### config.mk
export PLATFORM = ihp-sg13g2
export DESIGN_NAME = reg_file_mp
export DESIGN_NICKNAME = d
export VERILOG_FILES = /design/src/rtl/reg_file_mp_pkg.sv /design/src/rtl/reg_file_mp_scoreboard.sv /design/src/rtl/reg_file_mp.sv
export SDC_FILE = /design/constraint.sdc
export NUM_CORES = 2
export LEC_CHECK = 0
export BUFFER_PORTS_ARGS = -buffer_cell sg13g2_buf_1
export CORE_MARGIN = 20
export CORE_UTILIZATION = 60
export CTS_CLUSTER_DIAMETER = 100
export CTS_CLUSTER_SIZE = 8
export DETAILED_ROUTE_END_ITERATION = 8
export PLACE_DENSITY = 0.79
export SKIP_CTS_REPAIR_TIMING = 1
export SYNTH_ARGS = -nofsm -noshare
export SYNTH_HDL_FRONTEND = slang
export SYNTH_SLANG_ARGS = --single-unit
### constraint.sdc
create_clock -name clk -period 1.45 [get_ports clk]
set_input_delay 0 -clock clk [delete_from_list [all_inputs] [get_ports clk]]
set_output_delay 0 -clock clk [all_outputs]
set_load 0.01 [all_outputs]
### src/rtl/reg_file_mp_pkg.sv
// Shared RISC-V core defaults: register file geometry and the register address type.
package riscv_defines;
  localparam int RF_WORD_WIDTH = 32;
  localparam int RF_N_REGS     = 32;
  localparam int RF_ADDR_WIDTH = $clog2(RF_N_REGS);

  typedef logic [RF_ADDR_WIDTH-1:0] reg_addr_t;
endpackage

### src/rtl/reg_file_mp_scoreboard.sv
// Busy-bit tracker for long-latency writes: flush > reserve > clear, x0 never busy.
module reg_scoreboard
  import riscv_defines::*;
#(
  parameter  int N_REGS     = RF_N_REGS,
  localparam int ADDR_WIDTH = $clog2(N_REGS)
) (
  input  logic                  clk,
  input  logic                  rst_n,
  input  logic                  set_en_i,
  input  logic [ADDR_WIDTH-1:0] set_addr_i,
  input  logic                  clr_en_i,
  input  logic [ADDR_WIDTH-1:0] clr_addr_i,
  input  logic                  flush_i,
  output logic [N_REGS-1:0]     busy_o
);
  logic [N_REGS-1:0] busy_q, busy_d;

  // Addresses >= N_REGS never match a loop index, so they fall through untouched.
  always_comb begin
    busy_d = busy_q;
    for (int i = 1; i < N_REGS; i++) begin
      if (clr_en_i && clr_addr_i == ADDR_WIDTH'(i)) busy_d[i] = 1'b0;
      if (set_en_i && set_addr_i == ADDR_WIDTH'(i)) busy_d[i] = 1'b1;
    end
    if (flush_i) busy_d = '0;
    busy_d[0] = 1'b0;
  end

  always_ff @(posedge clk or negedge rst_n) begin
    if (!rst_n) busy_q <= '0;
    else        busy_q <= busy_d;
  end

  assign busy_o = busy_q;
endmodule

### src/rtl/reg_file_mp.sv
// Multi-read-port register file with two write ports (A: ALU, B: LSU),
// optional same-cycle forwarding and a busy scoreboard for pending B writes.
module reg_file_mp
  import riscv_defines::*;
#(
  parameter  int WORD_WIDTH = RF_WORD_WIDTH,
  parameter  int N_REGS     = RF_N_REGS,
  parameter  int N_READ     = 2,
  parameter  int BYPASS     = 1,
  localparam int ADDR_WIDTH = $clog2(N_REGS)
) (
  input  logic                                  clk,
  input  logic                                  rst_n,
  input  logic [N_READ-1:0][ADDR_WIDTH-1:0]     read_addr_i,
  output logic [N_READ-1:0][WORD_WIDTH-1:0]     read_data_o,
  output logic [N_READ-1:0]                     read_busy_o,
  input  logic                                  wa_en_i,
  input  logic [ADDR_WIDTH-1:0]                 wa_addr_i,
  input  logic [WORD_WIDTH-1:0]                 wa_data_i,
  input  logic                                  wb_en_i,
  input  logic [ADDR_WIDTH-1:0]                 wb_addr_i,
  input  logic [WORD_WIDTH-1:0]                 wb_data_i,
  input  logic                                  rsv_en_i,
  input  logic [ADDR_WIDTH-1:0]                 rsv_addr_i,
  input  logic                                  flush_i
);
  logic [WORD_WIDTH-1:0] regs [N_REGS];
  logic [N_REGS-1:0]     busy;
  logic                  wa_ok, wb_ok;

  function automatic logic in_rf(input logic [ADDR_WIDTH-1:0] a);
    return (a != '0) && (int'(a) < N_REGS);
  endfunction

  assign wa_ok = wa_en_i && in_rf(wa_addr_i);
  assign wb_ok = wb_en_i && in_rf(wb_addr_i);

  // B is written first so A lands last and wins a same-address collision.
  always_ff @(posedge clk or negedge rst_n) begin
    if (!rst_n) begin
      for (int i = 0; i < N_REGS; i++) regs[i] <= '0;
    end else begin
      if (wb_ok) regs[wb_addr_i] <= wb_data_i;
      if (wa_ok) regs[wa_addr_i] <= wa_data_i;
    end
  end

  reg_scoreboard #(.N_REGS(N_REGS)) u_sb (
    .clk        (clk),
    .rst_n      (rst_n),
    .set_en_i   (rsv_en_i),
    .set_addr_i (rsv_addr_i),
    .clr_en_i   (wb_en_i),
    .clr_addr_i (wb_addr_i),
    .flush_i    (flush_i),
    .busy_o     (busy)
  );

  for (genvar p = 0; p < N_READ; p++) begin : g_rd
    logic [ADDR_WIDTH-1:0] ra;
    logic [WORD_WIDTH-1:0] rd;
    logic                  rb;

    assign ra = read_addr_i[p];

    // Output is gated by rst_n so forwarded write data cannot leak during reset.
    always_comb begin
      rd = '0;
      rb = 1'b0;
      if (rst_n && in_rf(ra)) begin
        rd = regs[ra];
        rb = busy[ra];
        if (BYPASS != 0) begin
          if (wb_ok && wb_addr_i == ra) rd = wb_data_i;
          if (wa_ok && wa_addr_i == ra) rd = wa_data_i;
          if (wb_en_i && wb_addr_i == ra && !(rsv_en_i && rsv_addr_i == ra)) rb = 1'b0;
        end
      end
    end

    assign read_data_o[p] = rd;
    assign read_busy_o[p] = rb;
  end
endmodule

### Word-level counts from Yosys, hierarchy flattened

Index checks and enable logic that the tools add are counted.

* bits in registers: 1055
* input bits: 95
* logic and storage cells: 349

* muxes and demuxes: 91
* bitwise gates (word level): 4
* $lt $le $gt $ge: 8
* reduce and logical (&&, ||, !) cells: 115
* eq/ne operators: 68

Operators with widths (count)
* $bwmux W1024: 2
* $mux W1024: 2
* $mux W32: 13
* $bmux W32 S5: 2
* $demux W32 S5: 2
* $eq A5 B5 Y1 const B: 32
* $reduce_bool A3 Y1: 31
* $eq A5 B4 Y1 const B: 16
* $logic_and A1 B1 Y1: 78
* $mux W1: 68
* $eq A5 B3 Y1 const B: 8
* $eq A5 B5 Y1: 6
* $ge A6 B6 Y1 const B: 4
* $not A5 Y6: 4
* $eq A5 B2 Y1 const B: 4
* $reduce_bool A5 Y1: 4
* $lt A5 B6 Y1 const B: 2
* $lt A6 B1 Y1 const B: 2
* $bmux W1 S5: 2
* $eq A5 B1 Y1 const B: 2
* $logic_not A1 Y1: 2

### Longest topological paths before layout

* depth after elaboration: 9
* depth in mapped cells: 12
* depth with buffers taken out: 6

### Cells and area by module

Synthesis repeated with hierarchy kept, for this count alone.

* cell total of the unflattened synthesis: 7603
* area, all modules: 127083.4 µm²

Modules (own cells, without submodules)
* reg_file_mp: cells each 7409, instances 1, area an instance 123899.1 µm²
* reg_scoreboard: cells each 194, instances 1, area an instance 3184.3 µm²

### Worst setup path after synthesis

No wires, ideal clock.

* kind: input to output
* from: in wb_addr_i[4]
* to: out read_data_o[35] in the netlist's numbering
* stages: 12
* buffers on the path: 6
* data required time: 1.450 ns
* slack: 0.370 ns
* arrival time: 1.080 ns
* cell sequence: buf_8 -> or3_1 -> buf_4 -> or3_1 -> buf_8 -> and4_1 -> buf_8 -> nor2b_2 -> buf_8 -> buf_16 -> a22oi_1 -> nand2_1

RTL lines
* start, declared: line reg_file_mp.sv:21 `input logic [ADDR_WIDTH-1:0] wb_addr_i,`
* end, declared: line reg_file_mp.sv:15 `output logic [N_READ-1:0][WORD_WIDTH-1:0] read_data_o,`

==> key figures <==
Layout
  – Layout overhead on the synthesized area: 19.2%
  – Final Non-Filler Cells: 9447
  – Commonest non-fill, non-tap cells in the layout: sg13g2_buf_1, sg13g2_a21oi_1, sg13g2_nand2_1, sg13g2_o21ai_1, sg13g2_and2_1
  – Fraction of final layout cells with drive strength greater than 1: about 18%
  – # nets final: between 9000 and 10000
  – Commonest non-fill, non-tap cell in the layout: sg13g2_buf_1

Yosys
  – Synthesized area: between 0.1 and 0.15 sq mm
  – Post-synthesis cell type with the largest combined area: sg13g2_dfrbpq_1
  – Post-Syn Area per Cell: between 15 and 20 sq um
  – Post-Synthesis Cells: about 8000
  – Area contributors post-synth: sg13g2_dfrbpq_1, sg13g2_mux4_1, sg13g2_a21oi_1, sg13g2_o21ai_1, sg13g2_and2_1
  – Net count after synthesis: roughly 8000
  – Number of flip-flops and latches in the synthesized netlist: between 1000 and 1500
  – Flip-flop cell with the highest count after synthesis: sg13g2_dfrbpq_1
  – Post-synthesis sequential area ratio: about two fifths
  – Post-synth cell types: 37
  – Area fraction of the dominant cell type after synthesis: ~39%
  – YS warnings: 1

STA
  – Worst hold margin: about 95 ps
  – Slew of the pin with the lowest slew margin: slightly above 500 ps
  – Highest attainable clock frequency: ~560 MHz
  – Final worst-path setup slack: -337 ps
  – Endpoints failing hold: 0
  – Final setup TNS: -8740 ps
  – Time the final worst path needs with I/O delays and setup: roughly 1800 ps
  – Setup-failing EPs final: 67
  – Unrepaired setup endpoints after global routing: yes
  – Final worst path period share: 123%
  – Max-Slew Margin vs Limit: about 80%
  – Largest clock skew in the final design: 0 ps
  – Slew Limit Fails: 0
  – Number of max-fanout violations in the final report: 1

Die
  – Top-level I/O count: 161
  – Initial cell density of the core: 60.4%
  – Die span in y: between 500 and 600 um
  – Floorplan die area: 0.250 sq mm
  – Area of the core: 0.210 sq mm
  – Die Span X: ~500 um
  – Std-Cell Rows: 121
  – Well tap count: 0

Power
  – Worst voltage drop across the vdd grid: between 0.01 and 0.015 V
  – Areal power density over the cells: between 600 and 700 mW/mm^2
  – Total Power: around 95 mW
  – Static Leakage: between 5000 and 6000 nW

Routing
  – Drt drc: 0
  – Ratio of routed vias to standard cells: roughly 8.0
  – Post-DR wirelength/cell: 44.2 um
  – Detail Route Antenna Nets: 0
  – Overall routed net length: approximately 420 mm
  – Total number of vias: between 70000 and 80000
  – First-pass iteration count of the detailed router: 5
  – Starting DRT DRC Count: 9144

Global routing
  – Global-route total usage across every layer: 20.2%
  – Via count of the first global-routing pass: approximately 67000
  – Pin count of the biggest net entering global routing: 17
  – Residual overflow from global routing: 0
  – Number of antenna violations at the first check in global routing: 1
  – Global-route wire length before repair: 576 mm

Hold path
  – Path class of the lowest-slack min-delay path: input port to flop

Placement
  – Routability congestion estimate from global placement: 0.643
  – Cells after DPL: around 9100
  – Final HPWL from detailed placement: roughly 320 mm
  – IO buf count: between 150 and 200
  – Pre-CTS setup slack: -662 ps

Clock network
  – Worst-Skew Late Latency: between 400 and 500 ps
  – Number of H-tree branching levels: 5
  – Clock tree from TritonCTS: done
  – Clock Sink Count: between 1000 and 1500
  – Number of CTS-inserted buffers: about 180
  – Clock transition at the registers of the reported paths: 20 ps
  – Bufs on Longest Clock Path: 4
  – Clock tree root buffer cell: sg13g2_buf_16

Critical path
  – Start-to-end type of the worst setup path: input port to output port
  – Worst Setup End Kind: output port
  – Critical Path Start Type: input port
  – CP required: approximately 1500 ps
  – Critical path fanouts, max: 8
  – Arrival @ worst endpoint: roughly 1800 ps

Outcome
  – Result of the run: finished, violations left
  – Violations in the final reports: max-fanout violations, negative setup slack

Flow run
  – Max-capacitance violation count: 0
where the power goes:
group	switching (mW)	internal, mW	total, mW
clock	9.30	17.8	27.1
combinational	8.07	8.40	16.5
sequential	4.18	47.2	51.4
synth_stat cells, types with 98 or more instances:
cell	instances
sg13g2_a22oi_1	193
sg13g2_mux2_1	162
sg13g2_o21ai_1	1052
sg13g2_a221oi_1	114
sg13g2_mux4_1	387
sg13g2_buf_1	332
sg13g2_buf_8	106
sg13g2_dfrbpq_1	1023
sg13g2_nor2_1	300
sg13g2_nand2_1	1090
sg13g2_a21oi_1	1146
sg13g2_buf_4	333
sg13g2_nand2b_1	98
sg13g2_and2_1	893
sg13g2_buf_2	246
cell type report:
cell class,count,area [sq um]
timing repair buffer,2367,27700
clock inverter,1,5.44
multi-input combinational,5806,64700
antenna,2,10.9
clock buffer,177,8030
sequential,1023,50600
fill,8560,58800
inverter,71,459
kinds of logic after synthesis:
group	count (synthesis)	share of synthesized area (%)
DFF	1023	39.4
and+or+nand+nor	2719	17.7
muxes	549	13.9
xor gates and xnor gates	28	0.320
AOI/OAI and AO/OA	2510	18.7
buffers and inverters	1092	9.91
through the flow:
stage	cell area [sq um]	utilization [%]
2_1_floorplan	127000	-
3_3_place_gp	141000	66.8
3_5_place_dp	141000	66.9
4_1_cts	149000	70.7
5_1_grt	151000	72.0
6_report	151000	72.0
final timing paths:
path / start / to / slack [ps] / depth (start not counted)
worst max-delay path: read_addr_i[5] / read_data_o[48] / -340 / 12
worst min-delay path: rsv_addr_i[2] / u_sb.busy_o[25] / 100 / 4
worst max register to register: regs[752] / regs[752] / 490 / 3
worst min register to register: u_sb.busy_o[1] / u_sb.busy_o[1] / 340 / 2
max in group asynchronous: rst_n / regs[118] / 420 / 7
min in group asynchronous: rst_n / regs[530] / 130 / 4
critical path, stage by stage:
cell	delay, ps
sg13g2_buf_1	90
sg13g2_buf_16	110
sg13g2_buf_8	130
sg13g2_buf_8	100
sg13g2_buf_4	160
sg13g2_buf_1	160
sg13g2_mux4_1	260
sg13g2_a221oi_1	340
sg13g2_nand3b_1	160
sg13g2_nand2_2	90
sg13g2_buf_8	100
sg13g2_buf_8	70
layer usage:
layer | vias to the layer above | track usage, % | routed length (um)
Metal1 | 32000 | - | -
Metal2 | 35000 | 47.0 | 168000
Metal3 | 8361 | 30.3 | 171000
Metal4 | 469 | 5.38 | 73800
Metal5 | - | 0.427 | 4830
registers in the layout (all words and copies together), names as in the netlist:
name / cells
regs: 992
u_sb.busy_o: 31
No activity file was read; power rests on OpenSTA's default activity.
